## config.mk

```make
export PLATFORM = asap7
export DESIGN_NAME = rsa_pubkey_search
export DESIGN_NICKNAME = d
export VERILOG_FILES = /design/src/rtl/rsa_pubkey_search.sv
export SDC_FILE = /design/constraint.sdc
export NUM_CORES = 1
export LEC_CHECK = 0
export ABC_AREA = 1
export BUFFER_PORTS_ARGS = -buffer_cell BUFx2_ASAP7_75t_R
export CAP_MARGIN = 0
export CELL_PAD_IN_SITES_DETAIL_PLACEMENT = 1
export CELL_PAD_IN_SITES_GLOBAL_PLACEMENT = 2
export CORE_ASPECT_RATIO = 1.2
export CORE_MARGIN = 1
export CORE_UTILIZATION = 35
export CORNER = BC
export DETAILED_ROUTE_END_ITERATION = 8
export PLACE_DENSITY_LB_ADDON = 0.1
export SLEW_MARGIN = 15
export SYNTH_ARGS = -nofsm -noshare
export SYNTH_HDL_FRONTEND = slang
export SYNTH_SLANG_ARGS = --single-unit
```

## constraint.sdc

```tcl
# times in ps, capacitances in fF
create_clock -name clk -period 1230 [get_ports clk]
set_clock_uncertainty 20 [all_clocks]
set_input_delay 61.5 -clock clk [delete_from_list [all_inputs] [get_ports clk]]
set_output_delay 61.5 -clock clk [all_outputs]
set_load 1 [all_outputs]
```

## src/rtl/rsa_pubkey_search.sv

```systemverilog
// rsa_pubkey_search: walks odd exponents upward from e_init to the first e coprime to phi_n.
// Define RSA_KEYSEARCH_DINV_EN to also return d = e^-1 mod phi_n; otherwise d is tied to 0.
module rsa_pubkey_search #(
    parameter int WIDTH = 64,
    parameter int TRY_W = 16
) (
    input  logic             clk,
    input  logic             reset_n,
    input  logic             start_compute,
    input  logic [WIDTH-1:0] phi_n,
    input  logic [WIDTH-1:0] e_init,
    input  logic [TRY_W-1:0] max_tries,
    output logic [WIDTH-1:0] e,
    output logic [WIDTH-1:0] d,
    output logic             busy,
    output logic             done_compute,
    output logic             fail,
    output logic [TRY_W-1:0] tries
);
    typedef enum logic [2:0] {IDLE, LOAD, DIV, UPDATE, CHECK, NEXT, DONE} state_t;
    localparam int CW = $clog2(WIDTH);

    state_t state, state_nx;
    logic [WIDTH-1:0] cand, r0, r1, rem, dvd, cand_in, rem_nx;
    logic [WIDTH:0] rem_sh, cand_nx;
    logic [CW-1:0] cnt;
    logic q_bit, imm_fail, give_up, last_div;

    assign cand_in  = ((e_init | WIDTH'(1)) < WIDTH'(3)) ? WIDTH'(3) : (e_init | WIDTH'(1));
    assign imm_fail = (cand_in >= phi_n) || (phi_n < WIDTH'(4));
    assign rem_sh   = {rem, dvd[WIDTH-1]};
    assign q_bit    = rem_sh >= {1'b0, r1};
    assign rem_nx   = q_bit ? rem_sh[WIDTH-1:0] - r1 : rem_sh[WIDTH-1:0];
    assign last_div = cnt == CW'(WIDTH - 1);
    // carry out of the candidate increment counts as running past phi_n
    assign cand_nx  = {1'b0, cand} + (WIDTH+1)'(2);
    assign give_up  = ((max_tries != '0) && (tries + TRY_W'(1) == max_tries)) || (cand_nx >= {1'b0, phi_n});
    assign busy         = (state != IDLE) && (state != DONE);
    assign done_compute = state == DONE;

    always_ff @(posedge clk or negedge reset_n) begin
        if (!reset_n) state <= IDLE;
        else state <= state_nx;
    end

    always_comb begin
        state_nx = state;
        case (state)
            IDLE:    if (start_compute) state_nx = imm_fail ? DONE : LOAD;
            LOAD:    state_nx = DIV;
            DIV:     if (last_div) state_nx = UPDATE;
            UPDATE:  state_nx = (rem != '0) ? DIV : CHECK;
            CHECK:   state_nx = (r0 == WIDTH'(1)) ? DONE : NEXT;
            NEXT:    state_nx = give_up ? DONE : LOAD;
            DONE:    if (!start_compute) state_nx = IDLE;
            default: state_nx = IDLE;
        endcase
    end

    always_ff @(posedge clk or negedge reset_n) begin
        if (!reset_n) begin
            cand  <= '0;
            r0    <= '0;
            r1    <= '0;
            rem   <= '0;
            dvd   <= '0;
            cnt   <= '0;
            e     <= '0;
            tries <= '0;
            fail  <= 1'b0;
        end else begin
            case (state)
                IDLE: if (start_compute) begin
                    cand  <= cand_in;
                    e     <= '0;
                    tries <= '0;
                    fail  <= imm_fail;
                end
                LOAD: begin
                    r0  <= phi_n;
                    r1  <= cand;
                    dvd <= phi_n;
                    rem <= '0;
                    cnt <= '0;
                end
                DIV: begin
                    rem <= rem_nx;
                    dvd <= dvd << 1;
                    cnt <= cnt + 1'b1;
                end
                // the old divisor becomes the next dividend
                UPDATE: begin
                    r0  <= r1;
                    r1  <= rem;
                    dvd <= r1;
                    rem <= '0;
                    cnt <= '0;
                end
                CHECK: if (r0 == WIDTH'(1)) e <= cand;
                NEXT: begin
                    tries <= tries + TRY_W'(1);
                    cand  <= cand_nx[WIDTH-1:0];
                    if (give_up) begin
                        fail <= 1'b1;
                        e    <= cand;
                    end
                end
                DONE: if (!start_compute) fail <= 1'b0;
                default: ;
            endcase
        end
    end

`ifdef RSA_KEYSEARCH_DINV_EN
    logic signed [WIDTH:0] t0, t1, tacc;
    logic [CW-1:0] sh;

    assign sh = CW'(WIDTH - 1) - cnt;

    always_ff @(posedge clk or negedge reset_n) begin
        if (!reset_n) begin
            t0   <= '0;
            t1   <= '0;
            tacc <= '0;
            d    <= '0;
        end else begin
            case (state)
                IDLE: if (start_compute) d <= '0;
                LOAD: begin
                    t0   <= '0;
                    t1   <= (WIDTH+1)'(1);
                    tacc <= '0;
                end
                DIV: if (q_bit) tacc <= tacc - (t1 <<< sh);
                UPDATE: begin
                    t0   <= t1;
                    t1   <= tacc;
                    tacc <= t1;
                end
                CHECK: if (r0 == WIDTH'(1)) d <= t0[WIDTH] ? t0[WIDTH-1:0] + phi_n : t0[WIDTH-1:0];
                default: ;
            endcase
        end
    end
`else
    assign d = '0;
`endif
endmodule

```

After elaboration in Yosys (flattened, before gate mapping) --
Index checks and enable logic that the tools add are counted.
Operators by class: $add $sub $neg 4, mux-type cells 27, reduce and logical (&&, ||, !) cells 19, magnitude comparators 5, equal/unequal tests 15
Operators with widths (number):
- $pmux W64 S2 | 4
- $mux W64 | 6
- $pmux W64 S3 | 2
- $ge A65 B64 Y1 | 2
- $add A64 B2 Y65 const B | 1
- $eq A64 B1 Y1 const B | 1
- $ge A64 B64 Y1 | 1
- $lt A64 B2 Y1 const B | 1
- $lt A64 B3 Y1 const B | 1
- $reduce_bool A64 Y1 | 1
- $sub A64 B64 Y64 | 1
- $pmux W16 S2 | 1
- $pmux W3 S7 | 1
- $mux W3 | 6
- $add A16 B1 Y16 const B | 1
- $eq A16 B16 Y1 | 1
- $mux W16 | 1
- $reduce_bool A16 Y1 | 1
- $pmux W6 S2 | 1
- $reduce_bool A3 Y1 | 4
- $ne A2 B2 Y1 const B | 5
- $eq A3 B3 Y1 const B | 3
- $reduce_and A4 Y1 | 2
- $add A6 B1 Y6 const B | 1
- other kinds (14) | 21
Storage, ports and cells: register bits 410, logic and storage cells 80, output and inout bits 147

Logic depth before layout (Yosys ltp) --
Gate-level depths: netlist (run 1).
depth in word-level cells 7, mapped depth 23

Worst setup path before layout (run 1) --
No wires, ideal clock.
path kind reg-to-reg, start point register cand[1], end point register e[18], path slack 816.8 ps, path buffers 2, data required time 1195.0 ps, cell stages (with the launch flop) 22, data arrival time 378.2 ps, setup time 15.0 ps, cells stage by stage DFFASRHQNx1 NOR2x2 NAND2x2 NOR2x2 NAND2x2 NOR2x2 NAND2x2 INVx2 NAND2x2 NAND2x1 XOR2x2 NAND2x1 NOR3x1 NAND2x1 AOI21x1 NOR2x1 NAND2x1 AND2x4 BUFx12f BUFx4f OAI21x1 NAND2x1
On the way: word-level cells in the longest chain between the ends 5
RTL lines:
- start: declaration | line 24 | logic [WIDTH-1:0] cand, r0, r1, rem, dvd, cand_in, rem_nx;
- start signal: assignment | line 74 | cand <= cand_in;
- start signal: assignment | line 102 | cand <= cand_nx[WIDTH-1:0];
- $add A64 B2 Y65 | line 36 | assign cand_nx = {1'b0, cand} + (WIDTH+1)'(2);
- $ge A65 B64 Y1 | line 37 | assign give_up = ((max_tries != '0) && (tries + TRY_W'(1) == max_tries)) || (cand_nx >= {1'b0, phi_n});
- $logic_or A1 B1 Y1 | line 37
- $ne A2 B2 Y1 (no source line)
- $reduce_and A4 Y1 (no source line)
- end signal: assignment | line 99 | CHECK: if (r0 == WIDTH'(1)) e <= cand;
- end signal: assignment | line 105 | e <= cand;
- end: declaration | line 13 | output logic [WIDTH-1:0] e,
Every way passes these cells. A chain may end at the register's enable or synchronous reset.

Final worst setup path (run 1) --
start point register cand[1], end point register e[8]
The elaborated chain is that of the path after synthesis.

==> flow_summary.json, run 1 <==
{
  "dp_hpwl_um": 13400,
  "avgSynthCellArea_um2": 0.124,
  "drv_cap": 0,
  "diodes": 0,
  "async_flop_share_pct": 100,
  "dieArea_mm2": 0.00157,
  "synth.most_common_cell": "INVx1",
  "rsz0062_at_grt": "no",
  "drt_iter0_markers": 826,
  "worstMarginPinSlew_ps": 241,
  "period_share_pct": 43.1,
  "p_leak_uw": 0.282,
  "wirelength_um": 17500,
  "vias": 40600,
  "ios": 294,
  "synthTopCellsByCount": "INVx1, NOR2x1, DFFASRHQNx1",
  "grt.overflow.total": 0,
  "grt_pass1_vias": 35800,
  "cellPowerDensity_mw_per_mm2": 7730,
  "wl_m3_um": 8540,
  "setup_viol": 0,
  "arrival_ps": 571,
  "route.top_layer_used": "M5",
  "final_nets": 4919,
  "yosysTopAreaCell": "DFFASRHQNx1",
  "outcome": "complete, no violations",
  "cts.htree.levels": 1,
  "route.m4.wl_um": 1300,
  "max_slew_margin_pct": 24.6,
  "cts_tree": "built",
  "fp.dieW_um": 36.4,
  "startpoint_type": "register",
  "ys_seq_area_share_pct": 31.3,
  "place_ws_ps": 714,
  "fin_hold_ws_ps": 1.50,
  "clockBufferDepth": 3,
  "wl_per_cell_um": 3.39,
  "grt_first_pass_wirelength_um": 24300,
  "synth_seq_cells": 410,
  "crit-reg2reg-launch": "cand[1]",
  "min-delay-start": "phi_n[5]",
  "drc": 0,
  "synth_cell_type_count": 45,
  "grt_max_degree": 129,
  "synth.top_cell.area_share_pct": 31.3,
  "start_util_pct": 35.2,
  "max_freq_mhz": 1890,
  "seqPwrFrac_pct": 21.6,
  "synth_area_um2": 496,
  "path_max_fanout": 65,
  "ys_warn_count": 1,
  "clockPowerShare_pct": 9.8,
  "fin_crit_ps": 530,
  "cts.sinks": 410,
  "routabilityCongestion": 0.581,
  "die_h_um": 43.3,
  "required_ps": 1271,
  "synth_ff_type": "DFFASRHQNx1",
  "clockRootBuffer": "BUFx8",
  "slew_viol_final": 0,
  "placed_cells": 4875,
  "vdd_drop_max_mv": 3.49,
  "power_frac_comb_pct": 68.6,
  "grt.total_usage_pct": 13.0,
  "core_mm2": 0.00141,
  "clkSlewWorstSetupHoldPaths_ps": 19,
  "hold_violations": 0,
  "fin_util_pct": 39.6,
  "end_kind": "register",
  "dr.pass1.iters": 5,
  "num_rows": 152,
  "internal_power_uw": 2280,
  "crit_start": "cand[1]",
  "netSwitchingPower_uw": 2030,
  "drive_above_1_share_pct": 24.6,
  "yosys-top-cells-area": "DFFASRHQNx1, NOR2x1, OAI21x1",
  "crit_type": "reg2reg",
  "instances_no_fill": 5170,
  "insertion_delay_ps": 80,
  "syn-instance-count": 4006,
  "postRouteAntennaNets": 0,
  "viasPerCell": 7.85,
  "p_sw_share_pct": 47.1,
  "wl_m2_um": 7390,
  "port_buffers": 228,
  "tns_ps": 0,
  "cts_buffers": 25,
  "final.setup.worst_slack_ps": 700,
  "area_growth_pct": 12.5,
  "hold_class": "in2reg"
}
==> kinds of logic after synthesis <==
logic type      after synthesis  share of synthesized area [%]
flops                       410                           31.3
xor+xnor                    211                           6.83
other cells                   2                         0.0176
fa+ha+maj                    23                          0.623
simple gates               1388                           26.0
compound gates             1076                           25.6
buf+inv                     896                           9.65
==> flip-flops by register name, indices dropped and copies added (netlist names) <==
register	cells
cand	64
cnt	6
dvd	64
e	64
fail	1
r0	64
r1	64
rem	64
state	3
tries	16
==> layout make-up <==
class | instances | area (µm²)
flip-flops and latches | 410 | 155
well taps | 381 | 11.1
inverters | 658 | 28.9
repair buffers | 504 | 38.3
clock inverters | 8 | 1.15
clock buffers | 37 | 9.55
tie cells | 474 | 20.7
fillers | 9165 | 851
multi-input cells | 2698 | 293
==> layout by cell type, fill, tap and decap left out, types with 4 or more instances in the layout <==
| cell | instances |
|---|---|
| INVx1 | 653 |
| NOR2x1 | 496 |
| BUFx2 | 477 |
| DFFASRHQNx1 | 410 |
| TIEHIx1 | 410 |
| NAND2x1 | 347 |
| OAI21x1 | 288 |
| AO21x1 | 252 |
| AND2x2 | 246 |
| AO221x1 | 190 |
| XOR2x2 | 109 |
| XNOR2x2 | 96 |
| AOI21x1 | 93 |
| AND3x1 | 88 |
| OAI22x1 | 65 |
| TIELOx1 | 64 |
| OR4x1 | 60 |
| AO32x1 | 43 |
| OA211x2 | 42 |
| NAND3x1 | 40 |
| AOI22x1 | 30 |
| OA21x2 | 30 |
| OA22x2 | 25 |
| BUFx16f | 25 |
| AND4x1 | 23 |
| MAJx2 | 22 |
| OR2x2 | 21 |
| BUFx3 | 21 |
| NOR2x2 | 15 |
| NAND2x2 | 14 |
| NOR3x1 | 14 |
| AO22x1 | 14 |
| BUFx8 | 10 |
| OR5x1 | 8 |
| AND5x1 | 8 |
| XOR2x1 | 6 |
| BUFx6f | 5 |
| INVx2 | 4 |
==> critical path, cell delays in order (launching register included) <==
cell and delay [ps]:
DFFASRHQNx1 55, NOR2x2 27, NAND2x2 23, NOR2x2 18, NAND2x2 23, NOR2x2 25
NAND2x2 27, XOR2x2 32, NOR2x1 7, AO21x1 20, NOR2x1 10, NAND2x1 13
NOR2x2 15, NAND2x1 9, AOI21x1 10, NOR2x1 15, NAND2x1 18, AND2x4 61
OAI21x1 18, NAND2x1 15
==> power by group through the flow <==
| stage | logic (µW) | clock network [µW] | registers, µW |
|---|---|---|---|
| finish | 2960 | 424 | 931 |
| CTS | 2950 | 430 | 933 |
| floorplan | 2540 | 0 | 897 |
| global placement | 2900 | 0 | 941 |
| global route | 3080 | 444 | 944 |
| detailed placement | 2910 | 0 | 943 |
==> layer usage <==
| layer | vias up | track usage (%) |
|---|---|---|
| M1 | 14300 | - |
| M7 | - | 0 |
| M4 | 202 | 2.24 |
| M2 | 24100 | 32.7 |
| M3 | 2021 | 26.7 |
| M6 | 0 | 0 |
| M5 | 0 | 1.44 |
==> per-stage QoR <==
step           area, µm²  power (µW)
6_report             558        4320
5_1_grt              558        4470
4_1_cts              557        4310
3_5_place_dp         529        3850
3_3_place_gp         529        3850
2_1_floorplan        517        3430
==> what timing repair did <==
| item | 4_1_cts | 5_1_grt |
|---|---|---|
| hold buffers | 247 | 0 |
| setup endpoints to repair | 0 | 0 |
| setup buffers | 0 | 0 |
| endpoints found under the hold margin | 246 | 0 |
| gates resized for setup | 0 | 0 |
==> path summary, 6_finish.rpt <==
check | end | slack, ps | cells after the start
max in group asynchronous | e[33] | 890 | 6
worst max-delay path | e[8] | 700 | 19
worst min-delay path | r0[5] | 1 | 3
min in group asynchronous | cand[16] | 18 | 3
worst max register to register | e[8] | 700 | 19
worst min register to register | dvd[27] | 20 | 1
Note: power is estimated with default switching activity, not from simulation.
==> run 2: changes to the inputs <==
==> constraint.sdc (replaced) <==
# times in ps, capacitances in fF
create_clock -name clk -period 490 [get_ports clk]
set_clock_uncertainty 20 [all_clocks]
set_input_delay 24.5 -clock clk [delete_from_list [all_inputs] [get_ports clk]]
set_output_delay 24.5 -clock clk [all_outputs]
set_load 1 [all_outputs]
==> run 2 against run 1 <==
Compared with the run above: register-to-register slack got worse by 690 ps; sequential share of layout area shrank 1.6 points; clock power grew 150%; global-route usage up 0.48 points.
==> flow_summary.json, run 2 (synthesis results as in run 1) <==
{
  "period_share_pct": 97.8,
  "postRouteAntennaNets": 0,
  "crit_chain": "NOR2x1 > NAND2x1 > NOR2x2 > INVx2 > NOR2x1 > NAND2x1 > INVx1 > NOR2x1 > XOR2x1 > NOR2x1 > NAND2x1 > NOR3x1 > NAND2x1 > NOR2x1 > AOI21x1 > NAND2x1 > OAI21x1 > BUFx6f > OAI21x1 > NAND2x1",
  "required_ps": 526,
  "crit_start": "cand[8]",
  "clockRootBuffer": "BUFx8",
  "final_nets": 5370,
  "ios": 294,
  "drive_above_1_share_pct": 31.1,
  "dieArea_mm2": 0.00157,
  "final_common_cell": "BUFx2",
  "arrival_ps": 516,
  "power_uw": 11200,
  "viasPerCell": 7.57,
  "worstReg2RegEnd": "e[48]",
  "cts.htree.levels": 1,
  "crit-reg2reg-launch": "cand[8]",
  "setup_viol": 0,
  "grt.overflow.total": 0,
  "rsz0062_at_grt": "no",
  "cts_buffers": 24,
  "reg2reg_setup_slack_ps": 11,
  "num_rows": 152,
  "clkSlewWorstSetupHoldPaths_ps": 15,
  "area_growth_pct": 19.2,
  "cellPowerDensity_mw_per_mm2": 18900,
  "vias": 42500,
  "r2r.worst_path.cells": 20,
  "grt_pass1_vias": 38600,
  "critPathCapture": "e[48]",
  "tns_ps": 0,
  "fp.dieW_um": 36.4,
  "wirelength_um": 18000,
  "crit_slowest_cell": "DFFASRHQNx1",
  "routabilityCongestion": 0.588,
  "dp_hpwl_um": 13800,
  "wl_m2_um": 7410,
  "hold_violations": 0,
  "slowest_delay_ps": 55,
  "cts_tree": "built",
  "die_h_um": 43.3,
  "diodes": 0,
  "end_kind": "register",
  "drt_iter0_markers": 905,
  "cts_setup_buffers": 0,
  "crit_top_cell": "NAND2x1",
  "slew_viol_final": 0,
  "grt_first_pass_wirelength_um": 25400,
  "fillers": 9591,
  "max_slew_margin_pct": 33.3,
  "cts.sinks": 410,
  "final.setup.worst_slack_ps": 10.6,
  "p_leak_uw": 0.305,
  "final_cell_mix": "BUFx2, INVx1, NOR2x1",
  "drv_cap": 0,
  "wl_m3_um": 9020,
  "drc": 0,
  "core_mm2": 0.00141,
  "dr.pass1.iters": 4,
  "crit_type": "reg2reg",
  "grt.total_usage_pct": 13.5,
  "cts_resized": 0,
  "worstMarginPinSlew_ps": 214,
  "port_buffers": 228,
  "place_ws_ps": 23.6,
  "hold_buffers": 658,
  "grt_max_degree": 72,
  "startpoint_type": "register",
  "insertion_delay_ps": 82,
  "hold_class": "in2reg",
  "clockBufferDepth": 3,
  "outcome": "complete, no violations",
  "route.m4.wl_um": 1340,
  "vdd_drop_max_mv": 6.93,
  "start_util_pct": 35.2,
  "path_max_fanout": 19,
  "wl_per_cell_um": 3.21,
  "max_freq_mhz": 2090,
  "fin_crit_ps": 479
}
## run 2: cell types whose count changed in the layout (fill, tap and decap cells not counted), sizes merged
cell	previous run	this run
INV	664	670
CKINVDC	2	0
BUF	541	988
## run 2: per-stage QoR
| stage | instances | area [µm²] | utilization, % | hold WS (ps) |
|---|---|---|---|---|
| 6_report | 5621 | 592 | 42.0 | 6.53 |
| 4_1_cts | 5618 | 591 | 41.9 | 0.0145 |
| 2_1_floorplan | 4478 | 517 | - | -12.4 |
| 5_1_grt | 5621 | 592 | 42.0 | 2.20 |
| 3_5_place_dp | 4916 | 533 | 37.8 | 9.41 |
| 3_3_place_gp | 4916 | 533 | 37.8 | 8.56 |
## run 2: where the power goes
part / total [µW] / leakage (µW) / switching [µW] / internal, µW
Combinational: 7800 / 0.250 / 4180 / 3620
Sequential: 2330 / 0.0450 / 524 / 1810
Clock: 1040 / 0.00962 / 518 / 526
Total: 11200 / 0.305 / 5220 / 5950
## run 2: area by class of cell
type / count / area, µm² / share of cell area (%)
multi-input combinational: 2698 / 293 / 49.6
inverter: 658 / 28.9 / 4.88
clock inverter: 12 / 1.09 / 0.185
clock buffer: 32 / 8.84 / 1.49
tap: 381 / 11.1 / 1.88
sequential: 410 / 155 / 26.3
tie: 474 / 20.7 / 3.50
timing repair buffer: 956 / 72.4 / 12.2
## run 2: critical path: cells and delay by family (launching register included)
| kind | cells | cell delay (ps) |
|---|---|---|
| compound gates | 3 | 48 |
| xor+xnor | 1 | 19 |
| buf+inv | 3 | 45 |
| flops | 1 | 55 |
| simple gates | 13 | 236 |
## run 2: how the worst min path moves through the flow
stage              start  endpoint  slack (ps)  cells after the start
5_1_grt        phi_n[17]   dvd[17]           2                      6
6_report       phi_n[17]   dvd[17]           7                      6
3_5_place_dp     reset_n     e[10]           9                      1
3_3_place_gp     reset_n     e[10]           9                      1
4_1_cts        e_init[7]   cand[7]        0.01                      7
2_1_floorplan    reset_n   cand[0]         -12                      0
## run 2: layer usage
layer,track usage (%),part of all wire (%)
M4,2.12,7.4
M6,0,0
M3,28.6,50
M2,33.1,41
M7,0,0
M5,1.40,1.5
==> run 3: changes to the inputs <==
--- a/config.mk
+++ b/config.mk
@@ -6,16 +6,17 @@
 export NUM_CORES = 1
 export LEC_CHECK = 0
 export ABC_AREA = 1
-export BUFFER_PORTS_ARGS = -buffer_cell BUFx2_ASAP7_75t_R
 export CAP_MARGIN = 0
 export CELL_PAD_IN_SITES_DETAIL_PLACEMENT = 1
 export CELL_PAD_IN_SITES_GLOBAL_PLACEMENT = 2
 export CORE_ASPECT_RATIO = 1.2
 export CORE_MARGIN = 1
-export CORE_UTILIZATION = 35
+export CORE_UTILIZATION = 43
 export CORNER = BC
 export DETAILED_ROUTE_END_ITERATION = 8
+export DONT_BUFFER_PORTS = 1
 export PLACE_DENSITY_LB_ADDON = 0.1
+export SETUP_SLACK_MARGIN = 20.0
 export SLEW_MARGIN = 15
 export SYNTH_ARGS = -nofsm -noshare
 export SYNTH_HDL_FRONTEND = slang
==> run 3 against run 2 <==
Compared with the run above: worst hold slack got worse by 3.6 ps; clock power barely moved; sequential power about the same; final cell count is 0.60% higher.
==> flow_summary.json, run 3 (synthesis results as in run 1) <==
{
  "dieArea_mm2": 0.00130,
  "worstMarginPinSlew_ps": 275,
  "num_rows": 137,
  "fin_crit_ps": 462,
  "max_slew_margin_pct": 13.9,
  "startpoint_type": "register",
  "grt.overflow.total": 0,
  "dr.pass1.iters": 4,
  "drc": 0,
  "drive_above_1_share_pct": 32.4,
  "fin_hold_ws_ps": 2.94,
  "drv_cap": 0,
  "vdd_drop_max_mv": 7.55,
  "start_util_pct": 43.4,
  "placed_area_um2": 516,
  "final_common_cell": "BUFx2",
  "diodes": 0,
  "final_nets": 5442,
  "tns_ps": 0,
  "insertion_delay_ps": 82,
  "crit_type": "reg2reg",
  "dp_hpwl_um": 12700,
  "fp.dieW_um": 33.0,
  "cts_tree": "built",
  "cellPowerDensity_mw_per_mm2": 19300,
  "wl_m2_um": 6210,
  "fillers": 8700,
  "grt_first_pass_wirelength_um": 25000,
  "wl_m3_um": 8750,
  "cts.htree.levels": 1,
  "clockRootBuffer": "BUFx8",
  "route.m4.wl_um": 2090,
  "vias": 43500,
  "arrival_ps": 504,
  "wirelength_um": 17600,
  "final.setup.worst_slack_ps": 27.6,
  "setup_viol": 0,
  "viasPerCell": 7.69,
  "routabilityCongestion": 0.623,
  "die_h_um": 39.2,
  "max_freq_mhz": 2160,
  "core_mm2": 0.00114,
  "drt_iter0_markers": 978,
  "period_share_pct": 94.4,
  "final_cell_area_um2": 600,
  "port_buffers": 0,
  "wl_per_cell_um": 3.12,
  "slew_viol_final": 0,
  "power_uw": 11600,
  "clkSlewWorstSetupHoldPaths_ps": 25,
  "hold_violations": 0,
  "grt.total_usage_pct": 16.0,
  "path_max_fanout": 10,
  "clockBufferDepth": 3,
  "hold_class": "in2reg",
  "ios": 294,
  "rsz0062_at_grt": "no",
  "cts.sinks": 410,
  "final_cell_mix": "BUFx2, INVx1, NOR2x1",
  "end_kind": "register",
  "area_growth_pct": 20.8,
  "cts_buffers": 24,
  "postRouteAntennaNets": 0,
  "p_leak_uw": 0.312,
  "grt_max_degree": 196,
  "place_ws_ps": 17.5,
  "required_ps": 531,
  "grt_pass1_vias": 39300,
  "outcome": "complete, no violations"
}
[run 3: metal layers]
layer  up-vias  global-route usage, %  part of all wire [%]
M1       15300                      -                     -
M2       24700                   36.9                    35
M3        3100                   33.5                    50
M4         334                   4.11                    12
M5           2                   3.12                   3.1
M6           2                      0                     0
M7           -                 0.0901                 0.062
[run 3: layout make-up]
cell class	instances	area (µm²)	share of cell area, %
tap	343	10.0	1.67
inverter	658	28.9	4.82
tie	474	20.7	3.46
sequential	410	155	25.9
clock inverter	13	1.56	0.260
multi-input combinational	2698	294	49.1
clock buffer	31	8.62	1.44
timing repair buffer	1028	80.0	13.3
[run 3: metrics by stage]
step,utilization [%],instances
after floorplan,-,4478
after global placement,45.1,4648
after detailed placement,45.1,4648
after CTS,51.8,5605
after global routing,52.4,5655
final,52.4,5655
[run 3: report_power, final]
| group | switching [µW] | total (µW) | leakage, µW | internal [µW] |
|---|---|---|---|---|
| logic | 4250 | 8190 | 0.258 | 3940 |
| registers | 519 | 2330 | 0.0450 | 1810 |
| clock network | 523 | 1050 | 0.00970 | 522 |
| total | 5290 | 11600 | 0.312 | 6270 |
[run 3: critical path, stage by stage (launching register included)]
cell,delay (ps)
DFFASRHQNx1,55
BUFx3,19
NOR2x1,12
NAND2x1,20
NOR2x1,22
NAND2x1,17
NOR2x1,18
INVx1,11
NOR2x1,10
NOR2x1,18
XOR2x2,29
NOR2x1,8
NAND2x1,14
NOR3x1,20
NAND2x1,19
NOR2x1,11
AOI21x1,14
NAND2x1,12
OAI21x1,16
BUFx6f,21
BUFx6f,17
OAI21x1,12
NAND2x1,10
[run 3: path summary, 6_finish.rpt]
| kind | start | endpoint | slack (ps) | cells after the start |
|---|---|---|---|---|
| worst min-delay path | phi_n[54] | r0[54] | 3 | 7 |
| min in group asynchronous | reset_n | cand[9] | 14 | 8 |
| worst max register to register | cand[24] | e[6] | 28 | 22 |
| worst max-delay path | cand[24] | e[6] | 28 | 22 |
| max in group asynchronous | reset_n | r1[39] | 197 | 11 |
| worst min register to register | dvd[51] | dvd[51] | 20 | 1 |
[run 3: timing repair]
action,in CTS,in global routing
pin swaps,5,22
setup endpoints to repair,41,68
hold endpoints to repair,422,0
gates resized for setup,2,16
cloned,0,0
setup buffers,8,47
hold buffers,905,0
